`src/rtl/video_timing_pkg.sv`:
```
// Package: video_timing_pkg
// Purpose: shared types and presets for the raster timing generator.
//   timing_axis_t  - one axis of raster timing (active, front porch, sync,
//                    back porch), in pixels for H or lines for V
//   H_640 / V_480  - the 640x480@60 preset
//   axis_total()   - total length of one axis (sum of all four regions)
package video_timing_pkg;

  typedef struct packed {
    int active;
    int fp;
    int sync;
    int bp;
  } timing_axis_t;

  localparam timing_axis_t H_640 = '{active: 640, fp: 16, sync: 96, bp: 48};
  localparam timing_axis_t V_480 = '{active: 480, fp: 10, sync: 2,  bp: 33};

  function automatic int axis_total(timing_axis_t a);
    return a.active + a.fp + a.sync + a.bp;
  endfunction

endpackage

```
`src/rtl/video_timing_gen_axis_counter.sv`:
```
// Module: timing_axis_counter
// Purpose: one raster axis counter. Counts 0..TOTAL-1 on each step and
//   decodes the active and sync windows of the current count.
// Ports:
//   clk    in   pixel clock
//   rst    in   synchronous active-high reset, clears the count
//   step   in   advance the count by one (wraps at TOTAL-1)
//   cnt    out  current position on this axis
//   wrap   out  count is at TOTAL-1 (next step returns it to 0)
//   active out  cnt lies in the visible region
//   sync   out  cnt lies in the sync window (polarity not applied)
module timing_axis_counter
  import video_timing_pkg::*;
#(
  parameter timing_axis_t AXIS = H_640
) (
  input  logic        clk,
  input  logic        rst,
  input  logic        step,
  output logic [11:0] cnt,
  output logic        wrap,
  output logic        active,
  output logic        sync
);

  localparam int TOTAL = axis_total(AXIS);

  // Region boundaries held one bit wider than cnt so a 4096-long axis
  // still compares correctly.
  localparam logic [11:0] LAST       = 12'(TOTAL - 1);
  localparam logic [12:0] ACT_END    = 13'(AXIS.active);
  localparam logic [12:0] SYNC_START = 13'(AXIS.active + AXIS.fp);
  localparam logic [12:0] SYNC_END   = 13'(AXIS.active + AXIS.fp + AXIS.sync);

  always_ff @(posedge clk) begin
    if (rst) begin
      cnt <= '0;
    end else if (step) begin
      cnt <= wrap ? '0 : cnt + 12'd1;
    end
  end

  assign wrap   = (cnt == LAST);
  assign active = ({1'b0, cnt} < ACT_END);
  assign sync   = ({1'b0, cnt} >= SYNC_START) && ({1'b0, cnt} < SYNC_END);

endmodule

```
`src/rtl/video_timing_gen.sv`:
```
// Module: video_timing_gen
// Purpose: raster timing generator feeding the TMDS encoders. Walks the
//   H/V counters through active and blanking regions and produces VDE, the
//   control data {vsync,hsync} and the matching pixel coordinates.
// Ports:
//   clk          in   pixel clock
//   rst          in   synchronous active-high reset (overrides ce)
//   ce           in   pixel enable; when low everything holds
//   pix_req      out  counters are on an active pixel; that pixel is shown
//                     on VDE/x/y after the next ce edge
//   VDE          out  video data enable
//   CD           out  {vsync, hsync} with polarity applied
//   x, y         out  coordinates of the pixel marked by VDE/CD
//   line_start   out  pulse with x==0
//   frame_start  out  pulse with x==0 && y==0
module video_timing_gen
  import video_timing_pkg::*;
#(
  parameter int   H_ACTIVE = 640,
  parameter int   H_FP     = 16,
  parameter int   H_SYNC   = 96,
  parameter int   H_BP     = 48,
  parameter int   V_ACTIVE = 480,
  parameter int   V_FP     = 10,
  parameter int   V_SYNC   = 2,
  parameter int   V_BP     = 33,
  parameter logic HS_POL   = 1'b0,
  parameter logic VS_POL   = 1'b0
) (
  input  logic        clk,
  input  logic        rst,
  input  logic        ce,
  output logic        pix_req,
  output logic        VDE,
  output logic [1:0]  CD,
  output logic [11:0] x,
  output logic [11:0] y,
  output logic        line_start,
  output logic        frame_start
);

  localparam timing_axis_t H_AXIS = '{active: H_ACTIVE, fp: H_FP, sync: H_SYNC, bp: H_BP};
  localparam timing_axis_t V_AXIS = '{active: V_ACTIVE, fp: V_FP, sync: V_SYNC, bp: V_BP};

  if (H_ACTIVE <= 0 || H_FP <= 0 || H_SYNC <= 0 || H_BP <= 0 ||
      V_ACTIVE <= 0 || V_FP <= 0 || V_SYNC <= 0 || V_BP <= 0 ||
      axis_total(H_AXIS) > 4096 || axis_total(V_AXIS) > 4096) begin : g_param_check
    $fatal(1, "video_timing_gen: illegal timing parameters");
  end

  logic [11:0] h_cnt, v_cnt;
  logic        h_wrap, h_active, h_sync;
  logic        v_active, v_sync;
  // The vertical wrap is implicit in the counter itself; nothing here needs it.
  logic        v_wrap_unused;

  timing_axis_counter #(.AXIS(H_AXIS)) u_h_counter (
    .clk    (clk),
    .rst    (rst),
    .step   (ce),
    .cnt    (h_cnt),
    .wrap   (h_wrap),
    .active (h_active),
    .sync   (h_sync)
  );

  // The line counter advances on the same edge that wraps the pixel counter,
  // so (H_TOTAL-1, V_TOTAL-1) goes to (0,0) in one cycle.
  timing_axis_counter #(.AXIS(V_AXIS)) u_v_counter (
    .clk    (clk),
    .rst    (rst),
    .step   (ce & h_wrap),
    .cnt    (v_cnt),
    .wrap   (v_wrap_unused),
    .active (v_active),
    .sync   (v_sync)
  );

  assign pix_req = h_active & v_active;

  // Output stage: loads the decode of the current counters, so every output
  // lags pix_req by exactly one ce edge and all outputs stay aligned.
  always_ff @(posedge clk) begin
    if (rst) begin
      VDE         <= 1'b0;
      CD          <= {~VS_POL, ~HS_POL};
      x           <= '0;
      y           <= '0;
      line_start  <= 1'b0;
      frame_start <= 1'b0;
    end else if (ce) begin
      VDE         <= pix_req;
      CD[0]       <= h_sync ? HS_POL : ~HS_POL;
      CD[1]       <= v_sync ? VS_POL : ~VS_POL;
      x           <= h_cnt;
      y           <= v_cnt;
      line_start  <= (h_cnt == 12'd0);
      frame_start <= (h_cnt == 12'd0) && (v_cnt == 12'd0);
    end
  end

endmodule

```
`config.mk`:
```
export PLATFORM = asap7
export DESIGN_NAME = video_timing_gen
export DESIGN_NICKNAME = d
export VERILOG_FILES = /design/src/rtl/video_timing_pkg.sv /design/src/rtl/video_timing_gen_axis_counter.sv /design/src/rtl/video_timing_gen.sv
export SDC_FILE = /design/constraint.sdc
export NUM_CORES = 1
export LEC_CHECK = 0
export ABC_AREA = 1
export BUFFER_PORTS_ARGS = -buffer_cell BUFx2_ASAP7_75t_R
export CORE_MARGIN = 1
export CORE_UTILIZATION = 50
export CORNER = WC
export DETAILED_ROUTE_END_ITERATION = 8
export PLACE_DENSITY = 0.81
export SLEW_MARGIN = 20
export SYNTH_ARGS = -nofsm -noshare
export SYNTH_HDL_FRONTEND = slang
export SYNTH_SLANG_ARGS = --single-unit
```
`constraint.sdc`:
```
# times in ps, capacitances in fF
create_clock -name clk -period 690 [get_ports clk]
set_input_delay 138 -clock clk [delete_from_list [all_inputs] [get_ports clk]]
set_output_delay 138 -clock clk [all_outputs]
set_load 1 [all_outputs]
```
`asap7_excerpts/config.mk`:
```
# From asap7/config.mk (excerpt)
# A value set with ?= is a default, which the design's own settings replace.
export DONT_USE_CELLS          = *x1p*_ASAP7* *xp*_ASAP7*
export DONT_USE_CELLS          += SDF* ICG*
export IO_PLACER_H             ?= M4
export IO_PLACER_V             ?= M5
export PLACE_DENSITY ?= 0.60
export MIN_ROUTING_LAYER       ?= M2
export MIN_CLK_ROUTING_LAYER   ?= M4
export MAX_ROUTING_LAYER       ?= M7
```
`asap7_excerpts/tech.lef`:
```
# From asap7/lef/asap7_tech_1x_201209.lef (excerpt)
LAYER M1
  TYPE ROUTING ;
  DIRECTION VERTICAL ;
  PITCH 0.036 ;
  WIDTH 0.018 ;
END M1
LAYER M2
  TYPE ROUTING ;
  DIRECTION HORIZONTAL ;
  WIDTH 0.018 ;
  PITCH 0.045 0.036 ;
END M2
LAYER M3
  TYPE ROUTING ;
  DIRECTION VERTICAL ;
  PITCH 0.036 ;
  WIDTH 0.018 ;
END M3
LAYER M4
  TYPE ROUTING ;
  DIRECTION HORIZONTAL ;
  PITCH 0.048 ;
  WIDTH 0.024 ;
END M4
LAYER M5
  TYPE ROUTING ;
  DIRECTION VERTICAL ;
  PITCH 0.048 ;
  WIDTH 0.024 ;
END M5
LAYER M6
  TYPE ROUTING ;
  DIRECTION HORIZONTAL ;
  PITCH 0.064 ;
  WIDTH 0.032 ;
END M6
LAYER M7
  TYPE ROUTING ;
  DIRECTION VERTICAL ;
  PITCH 0.064 ;
  WIDTH 0.032 ;
  TYPE ROUTING ;
  DIRECTION VERTICAL ;
END M7
# From asap7/lef/asap7sc7p5t_28_R_1x_220121a.lef (excerpt)
SITE asap7sc7p5t
  CLASS CORE ;
  SIZE 0.054 BY 0.270 ;
END asap7sc7p5t
```
`asap7_excerpts/setRC.tcl`:
```
# From asap7/setRC.tcl (excerpt)
# Resistance in kohm and capacitance in fF, per um of wire. Final timing uses extracted values instead.
set_layer_rc -layer M2 -resistance 4.62311E-02 -capacitance 1.84542E-01
set_layer_rc -layer M3 -resistance 3.63251E-02 -capacitance 1.53955E-01
set_layer_rc -layer M4 -resistance 2.03083E-02 -capacitance 1.89434E-01
set_layer_rc -layer M5 -resistance 1.93005E-02 -capacitance 1.71593E-01
set_layer_rc -layer M6 -resistance 1.18619E-02 -capacitance 1.76146E-01
set_layer_rc -layer M7 -resistance 1.25311E-02 -capacitance 1.47030E-01
set_wire_rc -signal -resistance 3.23151E-02 -capacitance 1.73323E-01
set_wire_rc -clock -resistance 5.13971E-02 -capacitance 1.44549E-01
```
`asap7_excerpts/cells.lib`:
```
/* Excerpt of the cell library that the flow read, with its values unchanged. Cells: for some kinds
   of gate, the type with the most total area after synthesis of run 1. It also covers part of the
   worst setup path after synthesis of run 1. Some of that path's arcs have their delay table, in
   full. All files have the units and conditions of the first. Other cells, attributes and tables
   are omitted. */
/* asap7/lib/NLDM/asap7sc7p5t_INVBUF_RVT_SS_nldm_220122.lib.gz */
library (asap7sc7p5t_INVBUF_RVT_SS_nldm_211120) {
  delay_model : table_lookup;
  capacitive_load_unit (1,ff);
  leakage_power_unit : "1pW";
  time_unit : "1ps";
  voltage_unit : "1V";
  input_threshold_pct_fall : 50;
  input_threshold_pct_rise : 50;
  nom_temperature : 100;
  nom_voltage : 0.63;
  output_threshold_pct_fall : 50;
  output_threshold_pct_rise : 50;
  slew_lower_threshold_pct_fall : 10;
  slew_lower_threshold_pct_rise : 10;
  slew_upper_threshold_pct_fall : 90;
  slew_upper_threshold_pct_rise : 90;
  operating_conditions (PVT_0P63V_100C) {
    process : 1;
    temperature : 100;
    voltage : 0.63;
  }
  lu_table_template (delay_template_7x7_x1) {
    variable_1 : input_net_transition;
    variable_2 : total_output_net_capacitance;
  }
  cell (INVx1_ASAP7_75t_R) {
    area : 0.04374;
    leakage_power () {
      value : 707.158;
    }
    pin (Y) {
      direction : output;
      function : "!A";
      max_capacitance : 46.08;
      timing () {
        related_pin : "A";
        timing_sense : negative_unate;
        timing_type : combinational;
        cell_fall (delay_template_7x7_x1) {
          index_1 ("5, 10, 20, 40, 80, 160, 320");
          index_2 ("0.72, 1.44, 2.88, 5.76, 11.52, 23.04, 46.08");
          values ( \
            "8.10077, 11.6397, 18.61, 32.5206, 60.4052, 116.053, 227.272", \
            "10.0385, 13.475, 20.5114, 34.4091, 62.2385, 117.783, 229.035", \
            "13.3213, 17.2632, 24.2587, 38.2193, 66.037, 121.527, 232.688", \
            "17.9629, 23.5335, 31.9242, 45.8725, 73.6283, 129.002, 240.03", \
            "24.2246, 32.2549, 44.0278, 61.344, 89.3587, 144.255, 254.776", \
            "32.7812, 43.8698, 60.0924, 84.6722, 119.795, 176.055, 286.655", \
            "43.8774, 59.4999, 82.2933, 116.631, 166.354, 236.966, 349.355" \
          );
        }
      }
    }
    pin (A) {
      direction : input;
      capacitance : 0.578766;
      rise_capacitance : 0.578766;
      fall_capacitance : 0.578112;
    }
  }
}
/* asap7/lib/NLDM/asap7sc7p5t_OA_RVT_SS_nldm_211120.lib.gz */
library (asap7sc7p5t_OA_RVT_SS_nldm_211120) {
  cell (OA21x2_ASAP7_75t_R) {
    area : 0.10206;
    leakage_power () {
      value : 2495.68;
    }
    pin (Y) {
      direction : output;
      function : "(A1 * B) + (A2 * B)";
      max_capacitance : 92.16;
    }
    pin (A1) {
      direction : input;
      capacitance : 0.513005;
      rise_capacitance : 0.508331;
      fall_capacitance : 0.513005;
    }
    pin (A2) {
      direction : input;
      capacitance : 0.542924;
      rise_capacitance : 0.542924;
      fall_capacitance : 0.542145;
    }
    pin (B) {
      direction : input;
      capacitance : 0.531608;
      rise_capacitance : 0.531608;
      fall_capacitance : 0.525547;
    }
  }
}
/* asap7/lib/NLDM/asap7sc7p5t_SEQ_RVT_SS_nldm_220123.lib */
library (asap7sc7p5t_SEQ_RVT_SS_nldm_220123) {
  lu_table_template (delay_template_7x7) {
    variable_1 : input_net_transition;
    variable_2 : total_output_net_capacitance;
  }
  cell (DFFHQNx1_ASAP7_75t_R) {
    area : 0.2916;
    leakage_power () {
      value : 3148.24;
    }
    pin (QN) {
      direction : output;
      function : "IQN";
      max_capacitance : 46.08;
      timing () {
        related_pin : "CLK";
        timing_sense : non_unate;
        timing_type : rising_edge;
        cell_fall (delay_template_7x7) {
          index_1 ("5, 10, 20, 40, 80, 160, 320");
          index_2 ("0.72, 1.44, 2.88, 5.76, 11.52, 23.04, 46.08");
          values ( \
            "68.9433, 77.2515, 90.3294, 109.369, 140.568, 197.644, 309.42", \
            "70.7562, 79.0601, 92.1511, 111.196, 142.39, 199.458, 311.233", \
            "74.375, 82.6789, 95.7604, 114.813, 145.952, 203.077, 314.854", \
            "81.2066, 89.5065, 102.591, 121.647, 152.842, 209.916, 321.694", \
            "91.8459, 100.137, 113.216, 132.27, 163.476, 220.554, 332.333", \
            "106.723, 115.02, 128.135, 147.19, 178.431, 235.508, 347.295", \
            "127.73, 135.986, 149.019, 168.13, 199.333, 256.593, 368.331" \
          );
        }
      }
    }
    pin (CLK) {
      direction : input;
      capacitance : 0.446638;
      rise_capacitance : 0.446567;
      fall_capacitance : 0.446638;
    }
    pin (D) {
      direction : input;
      capacitance : 0.524726;
      rise_capacitance : 0.524726;
      fall_capacitance : 0.518657;
    }
    ff (IQN,IQNN) {
      clocked_on : "CLK";
      next_state : "!D";
    }
  }
}
/* asap7/lib/NLDM/asap7sc7p5t_SIMPLE_RVT_SS_nldm_211120.lib.gz */
library (asap7sc7p5t_SIMPLE_RVT_SS_nldm_211120) {
  cell (NAND2x1_ASAP7_75t_R) {
    area : 0.08748;
    leakage_power () {
      value : 1019.9;
    }
    pin (Y) {
      direction : output;
      function : "(!A) + (!B)";
      max_capacitance : 46.08;
    }
    pin (A) {
      direction : input;
      capacitance : 0.924899;
      rise_capacitance : 0.924899;
      fall_capacitance : 0.89242;
    }
    pin (B) {
      direction : input;
      capacitance : 0.924444;
      rise_capacitance : 0.924352;
      fall_capacitance : 0.924444;
    }
  }
}
```
== Word level (Yosys, flattened, before mapping) ==
Cells that the tools add are included.
Operators by class
  multiplexer cells: 4
  equal/unequal tests: 2
  reduce and logical (&&, ||, !) cells: 5
  magnitude comparators: 6
  add/sub/neg operators: 2
  bitwise gates (word level): 2
Operators by type and width (number)
  $add A12 B1 Y12 const B: 2
  $eq A12 B10 Y1 const B: 2
  $logic_not A12 Y1: 2
  $lt A12 B10 Y1 const B: 2
  $lt A12 B9 Y1 const B: 2
  $mux W12: 2
  $ge A12 B10 Y1 const B: 1
  $ge A12 B9 Y1 const B: 1
  $logic_and A1 B1 Y1: 3
  $and A1 B1 Y1: 2
  $mux W1: 2
Storage, ports and cells
  logic and storage cells: 29
  input bits: 3
  bits in registers: 53
  output and inout bits: 30

== Depth between registers and ports, before layout ==
Gate-level depths: netlist of run 1.
  depth in word-level cells: 3
  depth in mapped cells: 8
  gate-level depth less buffers: 8

== Hierarchy ==
From an unflattened synthesis of run 1, not the netlist that was laid out.
Second synthesis, totals
  cell total of the unflattened synthesis: 315
  area, all modules: 40.343 sq um
By module, submodules not included
  video_timing_gen: cells each 150, area an instance 19.202 sq um, times used 1, sequential area each 8.456 sq um
  timing_axis_counter (u_v_counter): cells each 87, area an instance 11.168 sq um, times used 1, sequential area each 3.499 sq um
  timing_axis_counter (u_h_counter): cells each 78, area an instance 9.973 sq um, times used 1, sequential area each 3.499 sq um

== Least setup slack after synthesis of run 1 ==
No wires, ideal clock.
  path type: reg2out
  start point: register u_h_counter.cnt[8]
  end point: output port pix_req
  buffers on the path: 0
  stages on the path, launching flop included: 7
  data arrival time: 279.6 ps
  path slack: 272.4 ps
  path through: DFFHQNx1 -> INVx1 -> NAND2x1 -> NAND3x1 -> INVx1 -> NAND3x1 -> INVx1
On the way
  cells in the longest elaborated chain, start to end: 2
RTL lines
  start: declaration: line video_timing_gen_axis_counter.sv:20  | output logic [11:0] cnt,
  start signal: assignment: line video_timing_gen_axis_counter.sv:39  | cnt <= wrap ? '0 : cnt + 12'd1;
  $lt A12 B10 Y1: line video_timing_gen_axis_counter.sv:44  | assign active = ({1'b0, cnt} < ACT_END);
  $and A1 B1 Y1: line video_timing_gen.sv:79  | assign pix_req = h_active & v_active;
  end: declaration: line video_timing_gen.sv:33  | output logic pix_req,
Every way passes these cells.

== Worst setup path in the final report of run 1 ==
  start point: register u_v_counter.cnt[6]
  end point: output port pix_req
On the way
  cells in the longest elaborated chain, start to end: 2
RTL lines (line)
  start: declaration: video_timing_gen_axis_counter.sv:20
  start signal: assignment: video_timing_gen_axis_counter.sv:39
  $lt A12 B9 Y1: video_timing_gen_axis_counter.sv:44
  $and A1 B1 Y1: video_timing_gen.sv:79
Every way passes these cells.

== Use of the excerpt's cells after synthesis of run 1 ==
Cells by type
  DFFHQNx1: number 53, area 15.455 sq um
  OA21x2: number 38, area 3.878 sq um
  INVx1: number 57, area 2.493 sq um
  NAND2x1: number 25, area 2.187 sq um
  other types (30): number 152, area 16.388 sq um
  total: number 325, area 40.401 sq um

== Cell delays on the worst setup path before layout of run 1 ==
No wires, ideal clock.
Start of the path
  path type: reg2out
  clock arrival at the launching flip-flop: 0.0 ps
Arc by arc
  DFFHQNx1: arc CLK->QN, transitions rise->fall, input slew 0.0 ps, fanout 6, output load 4.36 fF, cell delay 98.3 ps
  INVx1: arc A->Y, transitions fall->rise, input slew 68.6 ps, fanout 5, output load 4.07 fF, cell delay 54.5 ps
  NAND2x1: arc A->Y, transitions rise->fall, input slew 71.9 ps, fanout 2, output load 1.59 fF, cell delay 28.4 ps
  NAND3x1: arc C->Y, transitions fall->rise, input slew 33.5 ps, fanout 1, output load 0.58 fF, cell delay 29.7 ps
  INVx1: arc A->Y, transitions rise->fall, input slew 31.0 ps, fanout 1, output load 1.07 fF, cell delay 18.2 ps
  NAND3x1: arc C->Y, transitions fall->rise, input slew 18.7 ps, fanout 2, output load 1.46 fF, cell delay 30.4 ps
  INVx1: arc A->Y, transitions rise->fall, input slew 40.2 ps, fanout 1, output load 1.00 fF, cell delay 20.2 ps
At the end point
  data arrival time: 279.6 ps
  data required time: 552.0 ps
  path slack: 272.4 ps

==> metrics, run 1 <==
main combinational cell family by area after synthesis=simple AND/OR/NAND/NOR gates; Synth cell types=34; fmax=1730 MHz; Lkg Pwr=535 nW; area leader, netlist=DFFHQNx1; crit path buf inv count=4; CTS tree=built; Post-Layout Cell Count=415; Slew @ Worst Pin=~230 ps; IO Count=33; register bit total from synthesis=53; post-synthesis xor/xnor area fraction=less than 1%; M3 wire len=332 um; Max-Cap Viols=0; Final Hold Viols=0; DP Wirelength=497 um; Power Dens Cells=2690 nW/um2; Die Footprint=121 um2; WL M2=270 um; site row count=32; commonest non-fill, non-tap cell in the layout=INVx1; Crit Path Max Fanout=5; initial DRC count=28; Via-to-Cell Ratio=6.30; Yosys warning total=1; Total GRT Usage=~7%; M4 wire len=42 um; Final nets=between 300 and 400; Tmin final=578 ps; share of the synthesized area in the top cell type=38.3%; worst-path cell chain=INVx1 -> AND3x1 -> AND3x1 -> INVx1 -> NAND3x1 -> INVx1 -> BUFx2; CTS clk-pin slew, worst paths=68 ps; dominant delay contributor by cell family on the critical path=buffers and inverters; layout cell share with drive strength beyond 1=34.2%; vias in the first global route=approximately 2600; final WL=665 um; initial core utilization=52.5%; grt total ovfl=0; IO Port Bufs=32; crit path max-delay cell type=DFFHQNx1; Simple-Gate Fraction of Synth Area=29.7%; crit path kind=register to output pin; most frequent cells in the layout=56 x INVx1, 53 x DFFHQNx1, 42 x BUFx2, 38 x OA21x2, 25 x NAND2x1; type of the worst min-delay path=register to register; diode count=0; clock tree sinks=53; Resized cells post-CTS=0; H-Tree Depth=2; Clk Latency, worst-skew pair=86 ps; Worst setup SP type=register; utilization after layout=between 50% and 60%; Seq/Total Area, Yosys=38.3%; Most common cell on crit path=INVx1; setup bufs post-CTS=0; worst path required time=552 ps; Arr. time, crit path=between 400 and 500 ps; Most used DFF post-synth=DFFHQNx1; DRT Pass-1 Iters=4; Setup Viol. Count Final=0; vias=2615; critical path capture point type=output pin; routability cong.=about 0.57; Die X=between 10 and 15 um; unrepaired setup endpoints after global routing=no; drt wl/cell=1.60 um; antenna viol nets, final=0; crit-path max cell delay=between 100 and 150 ps; largest net degree at the start of global routing=35; Tcrit/Tclk final=83.8%; placed cells=407; Area contributors post-synth=DFFHQNx1 38%, OA21x2 9.6%, INVx1 6.2%, NAND2x1 5.4%, AOI21x1 5.2%; Post-CTS Hold Buffers=0; relative slew slack=between 20% and 30%; final routed DRC violation total=0; Die Span Y=11.0 um; flop2flop setup slack=275 ps; peak supply drop=953 uV; setup_tns=0 ps; global-route wire length before repair=1110 um; core area=just under 80 um2; Syn Area/Cell=0.124 um2; Post-Syn Area=40.4 um2; area grow syn2layout=9.02%; Layout fillers=around 420; Num CTS Buffers=5; CTS root buffer=BUFx2; CTS Buffer Depth=2; Adder-Cell Fraction of Synth Area=0%; Synth Instances=325; Post-synth ARST share=0%; Final Skew=9.13 ps; Max Slew Vio Count=0; total nets after synthesis=about 330; Compound-Gate Fraction of Synth Area=21.9%; outcome=complete, no violations
==> power by group <==
group,internal (mW),total [mW],switching [mW]
Sequential,0.0735,0.0747,0.00111
Clock,0.00911,0.0301,0.0209
Combinational,0.00657,0.0139,0.00693
==> metal layers <==
metal	track usage [%]	share of wire, %	vias up
M1	-	-	1081
M5	1.92	3.0	0
M3	14.2	50	104
M7	0	0	-
M6	0	0	0
M2	15.2	41	1402
M4	2.21	6.3	28
==> layout make-up <==
type	instances	area [um2]	area share, %
flip-flops and latches	53	15.5	35.1
inverters	59	2.65	6.02
well taps	64	1.87	4.24
repair buffers	34	2.48	5.63
multi-input cells	197	21.0	47.7
clock buffers	8	0.583	1.32
==> stage by stage <==
step	power, mW	area, um2	setup WS, ps	hold WS [ps]
floorplan	0.0885	40.4	272	83.7
detailed placement	0.0917	43.5	211	91.1
global placement	0.0915	43.5	217	90.4
CTS	0.119	44.0	110	89.5
finish	0.119	44.0	112	87.8
global route	0.122	44.0	88.8	89.4
==> cells in the mapped netlist (all sizes together) (2+ instances only) <==
| cell type | count |
|---|---|
| AND4 | 4 |
| NAND2 | 32 |
| OAI21 | 9 |
| INV | 59 |
| AOI211 | 2 |
| NAND3 | 7 |
| AND2 | 11 |
| OR2 | 4 |
| AO21 | 11 |
| OR3 | 8 |
| OA211 | 3 |
| NOR2 | 31 |
| NOR3 | 3 |
| AOI21 | 18 |
| OR4 | 3 |
| AND3 | 10 |
| OA21 | 38 |
| BUF | 16 |
| DFFHQN | 53 |
==> state kept, by name, indices dropped and copies added (netlist names) <==
name and flops:
CD 2, VDE 1, frame_start 1, line_start 1, u_h_counter.cnt 12, u_v_counter.cnt 12
x 12, y 12
==> path summary, 6_finish.rpt <==
kind | startpoint | to | depth (start not counted)
max | u_v_counter.cnt[6] | pix_req | 7
min | u_v_counter.cnt[8] | u_v_counter.cnt[8] | 1
max reg2reg | u_h_counter.cnt[0] | u_v_counter.cnt[10] | 8
min reg2reg | u_v_counter.cnt[8] | u_v_counter.cnt[8] | 1
==> kinds of logic (layout without fill, tap and decap cells) <==
group | Yosys count | after routing
DFF | 53 | 53
and+or+nand+nor | 114 | 114
AOI/OAI and AO/OA | 82 | 82
xor gates and xnor gates | 1 | 1
buffers and inverters | 75 | 101
Power figures use the tool's default switching activity.
==> run 2: changes to the inputs <==
- PLACE_DENSITY: 0.81 -> 0.84
- clock period: 690 -> 510 ps (I/O delays scaled with it)
==> run 2 against run 1 <==
Clock skew is 1.4 ps higher. Count of clock-buffer cells in the layout stayed put. Hold slack worse by 31 ps. Critical endpoint unchanged. Sequential power is 35% higher. Register-to-register slack worse by 180 ps.
==> metrics, run 2 (synthesis results as in run 1) <==
outcome=complete, no violations; drt wl/cell=1.60 um (about the same); core area=77.0 um2 (unchanged); clock tree sinks=53 (unchanged); most frequent cells in the layout=52 x DFFHQNx1, 52 x INVx1, 50 x BUFx2, 38 x OA21x2, 25 x NAND2x1; Power Dens Cells=3800 nW/um2 (+41%); Final nets=364 (+3.1%); CTS clk-pin slew, worst paths=73 ps (+5 ps); diode count=0 (unchanged); crit path kind=register to output pin; global-route wire length before repair=1170 um (+4.9%); Max-Cap Viols=0 (unchanged); Cell Int Power=0.131 mW (+47%); CTS Buffer Depth=2 (unchanged); layout cell share with drive strength beyond 1=37.6% (+3.4 points); Layout fillers=417 (-0.24%); dominant delay contributor by cell family on the critical path=simple AND/OR/NAND/NOR gates; critical path capture point type=output pin; Clock Power Share=30.1% (+4.8 points); grt total ovfl=0 (unchanged); Via-to-Cell Ratio=6.33 (+0.51%); Crit Path Max Fanout=3 (-2); Die X=11.0 um (unchanged); slack of the critical path=18.0 ps (-94.1 ps); DP Wirelength=499 um (+0.34%); crit path buf inv count=4 (unchanged); Worst setup SP type=register; initial core utilization=52.5% (unchanged); Final Hold Viols=0 (unchanged); Net Switching=0.0403 mW (+39%); Arr. time, crit path=390 ps (-50 ps); sequential power share=58.9% (-4.1 points); Slew @ Worst Pin=235 ps (+1.35 ps); Tcrit/Tclk final=96.5%; Num CTS Buffers=5 (unchanged); vias=2698 (+3.2%); peak supply drop=1390 uV (+46%); Lkg Pwr=563 nW (+5.2%); CTS root buffer=BUFx2; IO Count=33 (unchanged); Die Span Y=11.0 um (unchanged); initial DRC count=45 (+61%); crit-path max cell delay=102 ps (-5 ps); routability cong.=0.556 (-1.8%); fmax=2030 MHz; Final Skew=10.5 ps (+1.41 ps); final WL=682 um (+2.6%); utilization after layout=58.7% (+1.5 points); WL M2=276 um (+2.2%); H-Tree Depth=2 (unchanged); Total GRT Usage=7.14% (+0.23 points); Clk Latency, worst-skew pair=87 ps (about the same); Place WS=80.7 ps (-131 ps); Max Slew Vio Count=0 (unchanged); type of the worst min-delay path=input pin to register; final routed DRC violation total=0 (unchanged); relative slew slack=26.5% (-0.42 points); antenna viol nets, final=0 (unchanged); Die Footprint=121 um2 (unchanged); Tmin final=492 ps; worst-path cell chain=INVx2 -> AND3x1 -> AND3x1 -> INVx1 -> NAND3x1 -> INVx1 -> BUFx2; Setup Viol. Count Final=0 (unchanged); IO Port Bufs=32 (unchanged); part of the power in combinational logic=11.0% (-0.7 points); worst path required time=408 ps (-144 ps); largest net degree at the start of global routing=35 (unchanged); area grow syn2layout=11.9%; M3 wire len=349 um (+5.1%); site row count=32 (unchanged); DRT Pass-1 Iters=3 (-1); M4 wire len=37 um (-12%); Tot Pwr=0.172 mW (+45%); vias in the first global route=2663 (+3.7%); switching portion of total power=23.5% (-0.96 points); CTS tree=built; crit path max-delay cell type=DFFHQNx1
==> run 2: metrics by stage <==
stage / instances / hold slack [ps] / instance area [um2] / setup TNS [ps]
floorplan: 325 / 83.7 / 40.4 / 0
global route: 426 / 51.4 / 45.2 / -0.929
global placement: 409 / 88.1 / 43.6 / 0
CTS: 425 / 55.8 / 45.1 / 0
detailed placement: 409 / 89.1 / 43.6 / 0
finish: 426 / 56.9 / 45.2 / 0
==> run 2: repair_timing <==
action | CTS | global route
resized for setup | 1 | 4
endpoints found under the hold margin | 0 | 0
setup buffers | 8 | 1
hold buffers | 0 | 0
endpoints found under the setup margin | 1 | 1
==> run 2: tightest hold or removal path: cells and delay by family <==
family	cells	cell delay, ps
buffers and inverters	1	32
and+or+nand+nor	1	26
AOI/OAI and AO/OA	1	17
==> run 2: metal layers <==
layer | vias to the layer above | share of wire, % | GRT usage [%]
M3 | 111 | 51 | 15.3
M2 | 1459 | 40 | 15.8
M4 | 25 | 5.4 | 1.65
M5 | 0 | 2.6 | 1.75
M1 | 1103 | - | -
M6 | 0 | 0 | 0
M7 | - | 0 | 0
==> run 2: area by class of cell <==
cell class,count,area [um2],area share (%)
repair buffers,45,3.30,7.29
multi-input cells,197,21.0,46.5
clock buffers,8,0.846,1.87
inverters,59,2.71,6.00
flip-flops and latches,53,15.5,34.2
well taps,64,1.87,4.13
==> run 2: path summary, 6_finish.rpt <==
path / slack [ps] / startpoint / to / depth (start not counted)
min reg2reg: 95 / x[4] / x[4] / 3
max reg2reg: 95 / u_h_counter.cnt[0] / u_v_counter.cnt[10] / 8
min: 57 / ce / x[4] / 3
max: 18 / u_v_counter.cnt[8] / pix_req / 7
==> run 2: power groups by stage <==
stage	Combinational (mW)	Clock, mW	Sequential, mW
after global placement	0.0189	0	0.105
after detailed placement	0.0190	0	0.105
after global routing	0.0201	0.0549	0.101
final	0.0189	0.0517	0.101
after floorplan	0.0147	0	0.105
after CTS	0.0191	0.0522	0.101
==> run 3: changes to the inputs <==
- CORE_ASPECT_RATIO: default -> 0.7
==> run 3 against run 2 <==
Highest routed layer unchanged. Critical path depth unchanged. Cell count shrank 1.2%. Non-clock buffer count grew 5. Count of clock-buffer cells in the layout unchanged. Sequential power about the same. Global-route usage increased by 0.44 points.
==> metrics, run 3 (synthesis results as in run 1) <==
Via-to-Cell Ratio=6.57 (+3.7%); Final nets=369 (+1.4%); antenna viol nets, final=0 (unchanged); worst-path cell chain=INVx2 -> AND3x1 -> AND3x1 -> INVx1 -> NAND3x1 -> INVx1 -> BUFx2; Clock Power Share=31.7% (+1.6 points); M4 wire len=84 um (+130%); unrepaired setup endpoints after global routing=no; area grow syn2layout=12.3%; CTS Buffer Depth=2 (unchanged); Crit Path Max Fanout=3 (unchanged); Place WS=74.3 ps (-6.38 ps); Clk Latency, worst-skew pair=85 ps (-2 ps); M3 wire len=291 um (-17%); crit path kind=register to output pin; DRT Pass-1 Iters=4 (+1); final WL=725 um (+6.3%); relative slew slack=54.9% (+28 points); Worst setup SP type=register; Final Skew=5.60 ps (-4.94 ps); Power Dens Cells=3870 nW/um2 (+2.0%); final routed DRC violation total=0 (unchanged); Die Footprint=121 um2 (+0.46%); WL M2=339 um (+23%); slack of the critical path=16.7 ps (-1.29 ps); Die X=12.7 um (+16%); Tot Pwr=0.176 mW (+2.4%); grt total ovfl=0 (unchanged); outcome=complete, no violations; register area=15.5 um2 (unchanged); Layout fillers=404 (-3.1%); core area=77.9 um2 (+1.3%); peak supply drop=1920 uV (+38%); initial DRC count=31 (-31%); Tmin final=493 ps (+1.29 ps); IO Count=33 (unchanged); crit path max-delay cell type=DFFHQNx1; Final Hold Viols=0 (unchanged); Slew @ Worst Pin=144 ps (-90.9 ps); Total GRT Usage=7.58% (+0.44 points); Lkg Pwr=571 nW (+1.6%); CTS root buffer=BUFx4; Die Span Y=9.52 um (-13%); drt wl/cell=1.72 um (+7.6%); layout cell share with drive strength beyond 1=38.4% (+0.85 points); diode count=0 (unchanged); clock tree sinks=53 (unchanged); crit-path max cell delay=96 ps (-7 ps); global-route wire length before repair=1190 um (+1.9%); type of the worst min-delay path=input pin to register; setup_tns=0 ps (unchanged); Tcrit/Tclk final=96.7% (+0.25 points); vias in the first global route=2446 (-8.1%); critical path capture point type=output pin; largest net degree at the start of global routing=21 (-40%); Post-CTS Hold Buffers=0 (unchanged); Arr. time, crit path=391 ps (about the same); switching portion of total power=23.3% (-0.18 points); vias=2766 (+2.5%); worst path required time=408 ps (about the same); part of the power in combinational logic=10.9% (about the same); sequential power share=57.5% (-1.4 points); H-Tree Depth=2 (unchanged); most frequent cells in the layout=52 x DFFHQNx1, 52 x INVx1, 49 x BUFx2, 38 x OA21x2, 25 x NAND2x1; Cell Int Power=0.134 mW (+2.6%); IO Port Bufs=32 (unchanged); fmax=2030 MHz (-0.26%); Setup Viol. Count Final=0 (unchanged); Net Switching=0.0409 mW (+1.5%); CTS tree=built; DP Wirelength=537 um (+7.7%); multi-input logic area=21.0 um2 (unchanged); initial core utilization=51.8% (-0.65 points); routability cong.=0.555 (-0.20%); Max-Cap Viols=0 (unchanged); Num CTS Buffers=5 (unchanged); site row count=27 (-16%); top layer in use=M5; Max Slew Vio Count=0 (unchanged); CTS clk-pin slew, worst paths=42 ps (-31 ps); flop2flop setup slack=108 ps (+13 ps)
run 3: layout make-up:
type,instances,area share [%]
clock buffer,8,2.09
inverter,59,5.98
multi-input combinational,197,46.3
sequential,53,34.1
tap,54,3.47
timing repair buffer,50,8.07
run 3: worst paths after layout:
| kind | from | endpoint | cells past startpoint |
|---|---|---|---|
| min reg2reg | u_h_counter.cnt[10] | x[10] | 1 |
| max reg2reg | u_h_counter.cnt[0] | u_v_counter.cnt[10] | 8 |
| min | ce | x[4] | 3 |
| max | u_v_counter.cnt[8] | pix_req | 7 |
run 3: per-stage QoR:
stage / util, % / hold slack (ps) / instance area (um2) / cells
2_1_floorplan: - / 83.7 / 40.4 / 325
3_3_place_gp: 55.9 / 87.8 / 43.6 / 402
3_5_place_dp: 55.9 / 88.6 / 43.6 / 402
4_1_cts: 57.8 / 71.3 / 45.1 / 417
5_1_grt: 58.2 / 71.6 / 45.4 / 421
6_report: 58.2 / 71.0 / 45.4 / 421
run 3: routing by layer:
layer  vias up  track usage [%]
M7           -                0
M6           0                0
M5           0             1.34
M4          17             2.48
M3         185             12.1
M2        1451             21.1
M1        1113                -
run 3: worst max-delay path, delay by kind of cell, from the launching register on:
kind / cells / cell delay [ps]
DFF: 1 / 96
buffers and inverters: 4 / 96
and+or+nand+nor: 3 / 113
run 3: power groups by stage:
stage / combinational (mW) / clock (mW) / sequential, mW
after floorplan: 0.0147 / 0 / 0.105
after global placement: 0.0190 / 0 / 0.105
after detailed placement: 0.0191 / 0 / 0.105
after CTS: 0.0192 / 0.0558 / 0.101
after global routing: 0.0201 / 0.0585 / 0.101
final: 0.0191 / 0.0556 / 0.101
run 3: repair_timing:
item,CTS,global route
setup buffers,7,4
cloned,0,0
gates resized for setup,3,2
endpoints found under the setup margin,1,1
